**config.mk**
```make
export PLATFORM = asap7
export DESIGN_NAME = debounce_new_data_unit
export DESIGN_NICKNAME = d
export VERILOG_FILES = /design/src/rtl/debounce_new_data_unit_pkg.sv /design/src/rtl/debounce_new_data_unit_sync.sv /design/src/rtl/debounce_new_data_unit.sv
export SDC_FILE = /design/constraint.sdc
export NUM_CORES = 1
export LEC_CHECK = 0
export BUFFER_PORTS_ARGS = -buffer_cell BUFx2_ASAP7_75t_R
export CORE_AREA = 1 1 5.1 5.3
export CORNER = BC
export CTS_CLUSTER_DIAMETER = 50
export DETAILED_ROUTE_END_ITERATION = 16
export DIE_AREA = 0 0 6.1 6.3
export SLEW_MARGIN = 15
export SYNTH_ARGS = -nofsm -noshare
export SYNTH_HDL_FRONTEND = slang
export SYNTH_SLANG_ARGS = --single-unit
```
**constraint.sdc**
```tcl
# times in ps, capacitances in fF
create_clock -name clk -period 130 [get_ports clk]
set_clock_uncertainty 15 [all_clocks]
set_input_delay 13 -clock clk [delete_from_list [all_inputs] [get_ports clk]]
set_output_delay 13 -clock clk [all_outputs]
set_load 2 [all_outputs]
```
**src/rtl/debounce_new_data_unit_pkg.sv**
```systemverilog
// Shared definitions for the debounce / new-data pulse unit.
package debounce_new_data_unit_pkg;

    // Two-state press detector: waiting for a press, or waiting for quiet.
    typedef enum logic {
        ARMED  = 1'b0,
        LOCKED = 1'b1
    } state_t;

    localparam int DEFAULT_SYNC_STAGES    = 2;
    localparam int DEFAULT_LOCKOUT_CYCLES = 8;

endpackage

```
**src/rtl/debounce_new_data_unit_sync.sv**
```systemverilog
// Parameterized N-flop synchronizer with asynchronous active-low clear.
// Reusable for any pin-facing single-bit input.
module sync_chain #(
    parameter int STAGES = 2
) (
    input  logic clk,
    input  logic reset,
    input  logic d,
    output logic q
);

    logic [STAGES-1:0] chain_p0;

    // Shift the raw input through the flop chain; the first flop absorbs metastability.
    always_ff @(posedge clk or negedge reset) begin
        if (!reset) begin
            chain_p0 <= '0;
        end else begin
            chain_p0 <= {chain_p0[STAGES-2:0], d};
        end
    end

    assign q = chain_p0[STAGES-1];

endmodule

```
**src/rtl/debounce_new_data_unit.sv**
```systemverilog
// Input conditioner: synchronizes a bouncing line and emits one single-cycle
// pulse per press, then ignores the line until it has been low for
// LOCKOUT_CYCLES consecutive synchronized samples.
module debounce_new_data_unit
    import debounce_new_data_unit_pkg::*;
#(
    parameter int SYNC_STAGES    = DEFAULT_SYNC_STAGES,
    parameter int LOCKOUT_CYCLES = DEFAULT_LOCKOUT_CYCLES
) (
    input  logic clk,
    input  logic reset,
    input  logic in,
    output logic out
);

    localparam int               CNT_W    = $clog2(LOCKOUT_CYCLES + 1);
    localparam logic [CNT_W-1:0] CNT_LOAD = CNT_W'(LOCKOUT_CYCLES);
    localparam logic [CNT_W-1:0] CNT_ONE  = CNT_W'(1);

    logic              s;
    state_t            state;
    logic [CNT_W-1:0]  count;

    sync_chain #(
        .STAGES (SYNC_STAGES)
    ) u_sync (
        .clk   (clk),
        .reset (reset),
        .d     (in),
        .q     (s)
    );

    // Press detector: pulse on the first high sample while armed, then hold
    // off until the quiet window has fully elapsed. Any high sample while
    // locked restarts the window, so a bounce burst yields a single pulse.
    always_ff @(posedge clk or negedge reset) begin
        if (!reset) begin
            state <= ARMED;
            count <= '0;
            out   <= 1'b0;
        end else begin
            case (state)
                ARMED: begin
                    if (s) begin
                        out   <= 1'b1;
                        count <= CNT_LOAD;
                        state <= LOCKED;
                    end else begin
                        out   <= 1'b0;
                    end
                end
                LOCKED: begin
                    out <= 1'b0;
                    if (s) begin
                        count <= CNT_LOAD;
                    end else if (count <= CNT_ONE) begin
                        // Counter saturates at zero; reaching it re-arms on this edge.
                        count <= '0;
                        state <= ARMED;
                    end else begin
                        count <= count - CNT_ONE;
                    end
                end
                default: begin
                    out   <= 1'b0;
                    count <= '0;
                    state <= ARMED;
                end
            endcase
        end
    end

endmodule

```
==> out/results.ini, run 1 <==
[worst_setup_path]
required_ps = 130
cp_slowest_cell = DFFASRHQNx1
critPathMaxFanout = 3
cp-end-kind = flop
slowest_delay_ps = 47
crit_chain = BUFx3, OR5x1, AOI21x1
worstPathArrival_ps = 138
worst-setup-path-type = reg -> reg
critPathLaunchType = flop

[floorplanning]
pin_count = 4
fp-row-count = 15
core_um2 = 16.40
dieArea_um2 = 38.43
fp.dieW_um = 6.100
die_h_um = 6.300
initial_utilization = 0.3147

[logic_synthesis]
synth-seq-cells = 8
async_reset_ff_frac = 1.000
synth_top_area_share = 0.5876
ys_warn_count = 1
yosys-top-cells-area = DFFASRHQNx1 59%, AO31x2 4.5%, OAI21x1 4.5%, INVx1 4.2%, AND4x1 4.0%
synth_top_area_cell = DFFASRHQNx1
synthDistinctLibCells = 17
syn-instance-count = 31
synth-main-ff-cell = DFFASRHQNx1
yosysMostFrequentCell = DFFASRHQNx1
synth_commonest_cells = 8 x DFFASRHQNx1, 5 x INVx1, 2 x AND4x1, 2 x OA21x2, 2 x OAI21x1
synth.cell_area_um2 = 5.161
syn_avg_cell_area_um2 = 0.1665
ys_seq_area_frac = 0.5876

[power]
swShare = 0.3492
seq_power_share = 0.349
p_leak_uw = 0.003902
vdd_drop_max_v = 0.01215
power_per_cell_area_nw_per_um2 = 55500
intPower_uw = 295.9
p_comb_frac = 0.515
clockPowerShare = 0.135
switchingPower_uw = 158.8
power.total_uw = 454.8

[sta]
rsz0062_at_grt = yes
finalWorstSetupSlack_ps = -8.572
worst_slew_pin_slew_ps = 38.13
max_slew_margin = 0.8808
finalSetupViolations = 3
drv_slew = 0
hold_viol = 0
period_minus_slack_ps = 138.6
finalCritPeriodShare = 1.066
max_freq_mhz = 7216
tns_ps = -19.96

[drt]
drtPass1Iterations = 3
wl_per_cell_um = 1.011
num_vias = 369
m2_length_um = 32
detail-route-antenna-nets = 0
vias_per_cell = 4.055
route.detailed.drc = 0
drt_iter0_drc = 3
wl_m3_um = 49
m4WireLength_um = 6
totalWireLength_um = 92

[placement]
place_ws_ps = -9.287
gp_congestion = 0.4701
dpl_cell_area_um2 = 7.261
hpwl_um = 61.60
io_buffers = 3

[global_route]
grt_max_degree = 9
grt_pass1_vias = 384
grt_overflow_total = 0
gr-usage-all-layers = 0.03624
grt_pass1_wl_um = 163

[cts]
cts-root-buf = BUFx2
cts_tree = done
clock_path_buffers = 2
htree_levels = 1
clock_latency_ps = 27
cts-buffers-inserted = 3
clock-sinks = 8
clk_pin_slew_ps = 11

[finish]
syn2layout_area_growth_pct = 58.77
final_nets = 66
antennaDiodeCount = 0
final_area_um2 = 8.194
layout-drive-gt1-share = 0.5410

[worst_hold_path]
min_path_type = in -> async

[run_status]
violations = negative setup slack
status = complete, but fails checks

[flow_run]
maxCapViolCount = 0

repair_timing:
item                                    CTS  global route
setup buffers                             2             1
hold buffers                              6             0
gates resized for setup                   1             0
endpoints found under the hold margin     9             0
pin swaps                                 4             3
endpoints found under the setup margin    3             3
state kept, by name, indices dropped and copies added (netlist names):
signal / cells
out: 1
u_sync.chain_p0: 2
state: 1
count: 4
final timing paths:
check,slack [ps],depth (start not counted),end,startpoint
worst min-delay path,1,4,count[1],reset
max in group asynchronous,87,4,u_sync.chain_p0[0],reset
worst max-delay path,-9,3,count[2],count[3]
worst max register to register,-9,3,count[2],count[3]
min in group clk,5,4,u_sync.chain_p0[0],in
worst min register to register,17,1,u_sync.chain_p0[1],u_sync.chain_p0[0]
cell usage in the layout, fill, tap and decap left out, drive strengths merged:
cell type / n
AOI21: 1
TIEHI: 8
NAND2: 2
AND4: 2
AND2: 1
AND3: 1
OAI21: 2
OR5: 1
OR3: 1
AO31: 1
INV: 7
OA21: 2
BUF: 23
OR4: 1
DFFASRHQN: 8
routing by layer:
| metal | up-vias | GRT usage | share of wire |
|---|---|---|---|
| M1 | 155 | - | - |
| M2 | 194 | 0.06625 | 0.35 |
| M3 | 15 | 0.07242 | 0.53 |
| M4 | 5 | 0.01950 | 0.065 |
| M5 | 0 | 0.01959 | 0.022 |
| M6 | 0 | 0 | 0 |
| M7 | - | 0 | 0 |
power by group through the flow:
| stage | clock (uW) | combinational [uW] | sequential, uW |
|---|---|---|---|
| floorplan | 0 | 120 | 173 |
| global placement | 0 | 194 | 167 |
| detailed placement | 0 | 195 | 167 |
| CTS | 62.7 | 227 | 160 |
| global route | 66.7 | 246 | 160 |
| finish | 61.6 | 234 | 159 |
layout make-up:
cell class              instances  area (um2)
fillers                        94       8.209
flip-flops and latches          8       3.033
multi-input cells              15       1.735
repair buffers                 20       1.618
well taps                      30      0.8748
inverters                       7      0.3645
tie cells                       8      0.3499
clock buffers                   3      0.2187
cell families (layout without fill, tap and decap cells):
family / count (synthesis) / in the layout / synth area share
buffers and inverters: 7 / 30 / 0.06780
and+or+nand+nor: 9 / 9 / 0.1836
DFF: 8 / 8 / 0.5876
AOI/OAI and AO/OA: 6 / 6 / 0.1525
other: 1 / 8 / 0.008475
critical path, delay by kind of cell (launching register included):
family / cells / cell delay (ps)
simple gates: 1 / 35
compound gates: 1 / 10
flops: 1 / 47
buf+inv: 1 / 18
stage by stage:
step                      utilization  instances  hold WS, ps
after detailed placement       0.4427         79      -0.8739
after global routing           0.4996         91        1.907
after global placement         0.4427         79      -0.9231
after floorplan                     -         38       -18.90
final                          0.4996         91        1.145
after CTS                      0.4942         90       0.9883
Power figures use the tool's default switching activity.
==> run 2, diff against run 1 <==
--- a/config.mk
+++ b/config.mk
@@ -11,6 +11,7 @@
 export CTS_CLUSTER_DIAMETER = 50
 export DETAILED_ROUTE_END_ITERATION = 16
 export DIE_AREA = 0 0 6.1 6.3
+export PLACE_DENSITY = 0.62
 export SLEW_MARGIN = 15
 export SYNTH_ARGS = -nofsm -noshare
 export SYNTH_HDL_FRONTEND = slang
==> constraint.sdc (replaced) <==
# times in ps, capacitances in fF
create_clock -name clk -period 130 [get_ports clk]
set_clock_uncertainty 15 [all_clocks]
set_input_delay 13 -clock clk [delete_from_list [all_inputs] [get_ports clk]]
set_output_delay 13 -clock clk [all_outputs]
set_load 10 [all_outputs]
==> out/results.ini, run 2 (same netlist as run 1, synthesis figures left out) <==
[sta]
finalWorstSetupSlack_ps = -10.43  ; -1.855 ps
max_freq_mhz = 7121  ; -1.3%
worst_slew_pin_slew_ps = 39.45  ; +1.320 ps
drv_slew = 0  ; unchanged
finalCritPeriodShare = 1.080  ; +0.01427
period_minus_slack_ps = 140.4  ; +1.855 ps
tns_ps = -25.34  ; -5.379 ps
finalSetupViolations = 4  ; +1
hold_viol = 0  ; unchanged
max_slew_margin = 0.8767  ; -0.004124
rsz0062_at_grt = yes

[worst_hold_path]
min_path_type = in -> async

[worst_setup_path]
rrSetupSlack_ps = -10  ; -2 ps
r2r_end = count[0]
crit_end = count[0]
r2r_cells = 3  ; unchanged
cp-end-kind = flop
cp_slowest_cell = DFFASRHQNx1
worst-path-stages = 3  ; unchanged
crit_buf_inv = 0  ; -1
critPathMaxFanout = 4  ; +1
critPathLaunchType = flop
crit_family = simple AND/OR/NAND/NOR gates
worstPathArrival_ps = 139  ; about the same
slowest_delay_ps = 50  ; +3 ps
critPathLaunch = count[2]
required_ps = 129  ; about the same
rr_startpoint = count[2]
crit_chain = AND3x2, OR4x2, NAND2x2
worst-setup-path-type = reg -> reg

[power]
intPower_uw = 286.3  ; -3.2%
power.total_uw = 445.6  ; -2.0%
switchingPower_uw = 159.2  ; +0.26%
vdd_drop_max_v = 0.01400  ; +15%
p_leak_uw = 0.003867  ; -0.90%
swShare = 0.3573  ; +0.008120
clockPowerShare = 0.136  ; about the same
seq_power_share = 0.368  ; +0.019
p_comb_frac = 0.496  ; -0.019
power_per_cell_area_nw_per_um2 = 54960  ; -0.96%

[placement]
hpwl_um = 64.10  ; +4.1%
io_buffers = 3  ; unchanged
dpl_cell_area_um2 = 7.348  ; +1.2%
numPlacedInstances = 80  ; +1.3%
gp_congestion = 0.4574  ; -2.7%

[floorplanning]
dieArea_um2 = 38.43  ; unchanged
die_h_um = 6.300  ; unchanged
pin_count = 4  ; unchanged
fp-row-count = 15  ; unchanged
initial_utilization = 0.3147  ; unchanged
fp.dieW_um = 6.100  ; unchanged
core_um2 = 16.40  ; unchanged

[finish]
syn2layout_area_growth_pct = 57.07
largest_reg_flops = 4  ; unchanged
layout-drive-gt1-share = 0.5167  ; -0.02432
antennaDiodeCount = 0  ; unchanged
reg.largest.list = count (4), u_sync.chain_p0 (2)
regMostFlops = count
final_area_um2 = 8.106  ; -1.1%
final_cell_mix = 11 x BUFx2, 11 x BUFx3, 8 x DFFASRHQNx1, 8 x TIEHIx1, 5 x INVx1
fillers = 93  ; -1.1%
layout.cells.non_filler = 90  ; -1.1%
final_nets = 65  ; -1.5%
final_util = 0.4942  ; -0.005334

[cts]
clock_latency_ps = 27  ; about the same
cts-root-buf = BUFx2
clock_path_buffers = 2  ; unchanged
cts-buffers-inserted = 3  ; unchanged
clk_pin_slew_ps = 11  ; about the same
cts_tree = done
clock-sinks = 8  ; unchanged
htree_levels = 1  ; unchanged

[drt]
vias_per_cell = 4.089  ; +0.84%
drtPass1Iterations = 3  ; unchanged
drt_iter0_drc = 4  ; +1
totalWireLength_um = 78  ; -15%
route.detailed.drc = 0  ; unchanged
num_vias = 368  ; -0.27%
detail-route-antenna-nets = 0  ; unchanged
wl_per_cell_um = 0.8667  ; -14%

[run_status]
status = complete, but fails checks
violations = negative setup slack

[global_route]
gr-usage-all-layers = 0.03066  ; -0.005578
grt_pass1_wl_um = 137  ; -16%
use_m2 = 0.05498  ; -0.01127
grt.busiest_layer = M3
m4_usage = 0.02752  ; +0.008028
grt_use_m3 = 0.05533  ; -0.01709
grt_max_degree = 9  ; unchanged
grt_overflow_total = 0  ; unchanged
grt_pass1_vias = 357  ; -7.0%

[flow_run]
maxCapViolCount = 0  ; unchanged

run 2: changes by cell type in the layout (fill, tap and decap cells not counted), sizes merged:
| cell | previous run | this run |
|---|---|---|
| BUF | 23 | 22 |
run 2: through the flow:
stage	setup slack, ps	hold slack [ps]
global route	-12.02	0.5719
floorplan	-10.98	-18.90
CTS	-11.02	1.217
global placement	-7.414	-0.9189
finish	-10.43	0.6563
detailed placement	-9.227	-0.8751
run 2: final cells by class:
type	instances	area [um2]	area share
Sequential cell	8	3.033	0.3741
Inverter	7	0.3499	0.04317
Tie cell	8	0.3499	0.04317
Tap cell	30	0.8748	0.1079
Timing Repair Buffer	19	1.545	0.1906
Clock buffer	3	0.2187	0.02698
Multi-Input combinational cell	15	1.735	0.2140
run 2: worst reg2reg max path, stage by stage (launching register included):
cell and delay (ps):
DFFASRHQNx1 50, AND3x2 21, OR4x2 34, NAND2x2 8
run 2: power by group through the flow:
| stage | sequential [uW] | combinational [uW] | clock, uW |
|---|---|---|---|
| 2_1_floorplan | 173 | 127 | 0 |
| 3_3_place_gp | 165 | 209 | 0 |
| 3_5_place_dp | 166 | 209 | 0 |
| 4_1_cts | 164 | 220 | 62.3 |
| 5_1_grt | 167 | 229 | 66.3 |
| 6_report | 164 | 221 | 60.7 |
run 2: what timing repair did:
action	in CTS	in global routing
setup buffers	1	0
pin swaps	1	0
setup endpoints to repair	3	5
gates resized for setup	0	1
endpoints found under the hold margin	9	0
hold buffers	6	0
run 2: how the worst min path moves through the flow:
stage | from | end | slack, ps | depth (start not counted)
after floorplan | reset | count[0] | -19 | 0
after global placement | in | u_sync.chain_p0[0] | -0.9 | 1
after detailed placement | in | u_sync.chain_p0[0] | -0.9 | 1
after CTS | reset | count[0] | 1 | 4
after global routing | reset | count[0] | 0.6 | 4
final | reset | count[0] | 0.7 | 4
run 2: per-layer routing:
metal,vias to the layer above,routed length [um]
M5,0,3
M2,197,26
M3,14,39
M6,0,0
M4,4,8
M1,153,-
M7,-,0
==> run 3, diff against run 2 <==
--- a/config.mk
+++ b/config.mk
@@ -6,13 +6,16 @@
 export NUM_CORES = 1
 export LEC_CHECK = 0
 export BUFFER_PORTS_ARGS = -buffer_cell BUFx2_ASAP7_75t_R
-export CORE_AREA = 1 1 5.1 5.3
+export CELL_PAD_IN_SITES_DETAIL_PLACEMENT = 2
+export CELL_PAD_IN_SITES_GLOBAL_PLACEMENT = 2
+export CORE_UTILIZATION = 33
 export CORNER = BC
 export CTS_CLUSTER_DIAMETER = 50
 export DETAILED_ROUTE_END_ITERATION = 16
-export DIE_AREA = 0 0 6.1 6.3
-export PLACE_DENSITY = 0.62
-export SLEW_MARGIN = 15
+export PLACE_DENSITY = 0.8
+export SLEW_MARGIN = 5
 export SYNTH_ARGS = -nofsm -noshare
 export SYNTH_HDL_FRONTEND = slang
+export SYNTH_HIERARCHICAL = 1
+export SYNTH_MINIMUM_KEEP_SIZE = 0
 export SYNTH_SLANG_ARGS = --single-unit
==> out/results.ini, run 3 <==
[run_status]
status = complete, but fails checks
violations = negative setup slack

[sta]
hold_viol = 0  ; unchanged
finalCritPeriodShare = 1.064  ; -0.01650
finalSetupViolations = 4  ; unchanged
rsz0062_at_grt = yes
tns_ps = -17.74  ; +7.606 ps
finalWorstSetupSlack_ps = -8.282  ; +2.145 ps
period_minus_slack_ps = 138.3  ; -2.145 ps
max_freq_mhz = 7232  ; +1.6%
drv_slew = 0  ; unchanged
worst_slew_pin_slew_ps = 36.28  ; -3.170 ps
max_slew_margin = 0.8866  ; +0.009907

[floorplanning]
pin_count = 4  ; unchanged
initial_utilization = 0.3572  ; +0.04250
fp.dieW_um = 6.015  ; -1.4%
dieArea_um2 = 36.18  ; -5.9%
die_h_um = 6.015  ; -4.5%
core_um2 = 14.90  ; -9.2%
fp-row-count = 14  ; -1

[drt]
route.detailed.drc = 0  ; unchanged
vias_per_cell = 4.678  ; +14%
detail-route-antenna-nets = 0  ; unchanged
wl_per_cell_um = 1.511  ; +74%
drtPass1Iterations = 2  ; -1
drt_iter0_drc = 1  ; -3
num_vias = 421  ; +14%
totalWireLength_um = 136  ; +74%

[power]
vdd_drop_max_v = 0.01200  ; -14%
power_per_cell_area_nw_per_um2 = 59990  ; +9.1%
p_leak_uw = 0.004245  ; +9.8%

[placement]
hpwl_um = 87.50  ; +37%
place_ws_ps = -6.738  ; +2.489 ps
gp_congestion = 0.5075  ; +11%
io_buffers = 3  ; unchanged

[finish]
final_common_cell = BUFx2
final_cell_mix = 11 x BUFx2, 10 x BUFx3, 8 x DFFASRHQNx1, 8 x TIEHIx1, 4 x INVx1
antennaDiodeCount = 0  ; unchanged
reg.largest.list = count (4), u_sync/chain_p0 (2)
layout-drive-gt1-share = 0.5484  ; +0.03172
regMostFlops = count
fillers = 115  ; +24%
final_util = 0.5616  ; +0.06742
largest_reg_flops = 4  ; unchanged
final_nets = 67  ; +3.1%
syn2layout_area_growth_pct = 57.25

[worst_setup_path]
worstPathArrival_ps = 139  ; about the same
cp-end-kind = flop
required_ps = 130  ; about the same
critPathLaunchType = flop
critPathMaxFanout = 4  ; unchanged
worst-setup-path-type = reg -> reg

[cts]
clk_pin_slew_ps = 12  ; about the same
clock_latency_ps = 28  ; about the same
cts_tree = done
cts-root-buf = BUFx2
clock-sinks = 8  ; unchanged
clock_path_buffers = 2  ; unchanged
cts-buffers-inserted = 3  ; unchanged
htree_levels = 1  ; unchanged

[logic_synthesis]
yosys-top-cells-area = DFFASRHQNx1 57%, AO31x2 4.4%, OAI21x1 4.4%, AND4x1 3.8%, OA21x2 3.8%
synth_top_area_share = 0.5699  ; -0.01771
syn-instance-count = 33  ; +6.5%
async_reset_ff_frac = 1.000  ; unchanged
synthDistinctLibCells = 18  ; +1
synth_comb_area_leader = simple AND/OR/NAND/NOR gates
synth_compound_area_frac = 0.1479  ; -0.004597
synth_simple_gate_area_frac = 0.1781  ; -0.005534
synthAdderAreaFrac = 0  ; unchanged
synth_top_area_cell = DFFASRHQNx1
synth_commonest_cells = 8 x DFFASRHQNx1, 4 x INVx1
synth-main-ff-cell = DFFASRHQNx1
synth.cell_area_um2 = 5.322  ; +3.1%
synth-seq-cells = 8  ; unchanged
synthXorXnorAreaFrac = 0  ; unchanged
syn_avg_cell_area_um2 = 0.1613  ; -3.1%
ys_warn_count = 33  ; +32
ys_seq_area_frac = 0.5699  ; -0.01771
yosysMostFrequentCell = DFFASRHQNx1

[flow_run]
maxCapViolCount = 0  ; unchanged

[global_route]
grt_max_degree = 9  ; unchanged
grt_overflow_total = 0  ; unchanged
grt_pass1_vias = 426  ; +19%
grt_pass1_wl_um = 216  ; +58%
gr-usage-all-layers = 0.05202  ; +0.02136

[worst_hold_path]
min_path_type = in -> async

[run 3: timing repair]
item,CTS,global route
hold buffers,6,0
gates resized for setup,0,1
setup buffers,4,1
setup endpoints to repair,4,5
pin swaps,3,1
endpoints found under the hold margin,9,0
[run 3: worst paths after layout]
| kind | start | end | slack, ps | cells past startpoint |
|---|---|---|---|---|
| setup / recovery | count[2] | count[0] | -8 | 3 |
| hold / removal | reset | count[3] | 1 | 4 |
| setup reg to reg | count[2] | count[0] | -8 | 3 |
| hold reg to reg | u_sync/chain_p0[0] | u_sync/chain_p0[1] | 21 | 1 |
| max in group asynchronous | reset | u_sync/chain_p0[1] | 86 | 4 |
| min in group clk | in | u_sync/chain_p0[0] | 6 | 4 |
[run 3: stage by stage]
step	hold WS, ps	cell area [um2]	std cells	total power (uW)
finish	0.9544	8.369	90	502.1
global route	2.402	8.369	90	518.3
CTS	1.356	8.209	89	479.2
detailed placement	-0.4127	7.232	77	382.8
global placement	-0.8346	7.232	77	374.3
floorplan	-18.90	5.584	39	302.4
[run 3: final cells by class]
cell class              count  area (um2)  area share
flip-flops and latches      8       3.033      0.3624
multi-input cells          15       1.735      0.2073
clock buffers               3      0.2187     0.02613
inverters                   8      0.4666     0.05575
repair buffers             20       1.750      0.2091
tie cells                   8      0.3499     0.04181
well taps                  28      0.8165     0.09756
[run 3: kinds of logic after synthesis]
family / Yosys count
DFF: 8
AOI/OAI and AO/OA: 6
buffers and inverters: 8
and+or+nand+nor: 9
other: 2
[run 3: metal layers]
metal | wire length [um] | vias up | global-route usage
M5 | 1 | 0 | 0.01365
M6 | 0 | 0 | 0
M3 | 74 | 23 | 0.1188
M7 | 0 | - | 0
M2 | 52 | 238 | 0.1002
M1 | - | 157 | -
M4 | 7 | 3 | 0.01689
[run 3: power breakdown]
group | leakage [uW] | internal (uW) | total [uW] | switching [uW]
Clock | 0.000130 | 30.9 | 62.5 | 31.5
Sequential | 0.000921 | 127 | 159 | 31.7
Combinational | 0.00319 | 161 | 281 | 120
[run 3: critical path, cell delays in order, from the launching register on]
cell and delay [ps]:
DFFASRHQNx1 51, AND3x2 20, OR4x2 31, NAND2x2 8
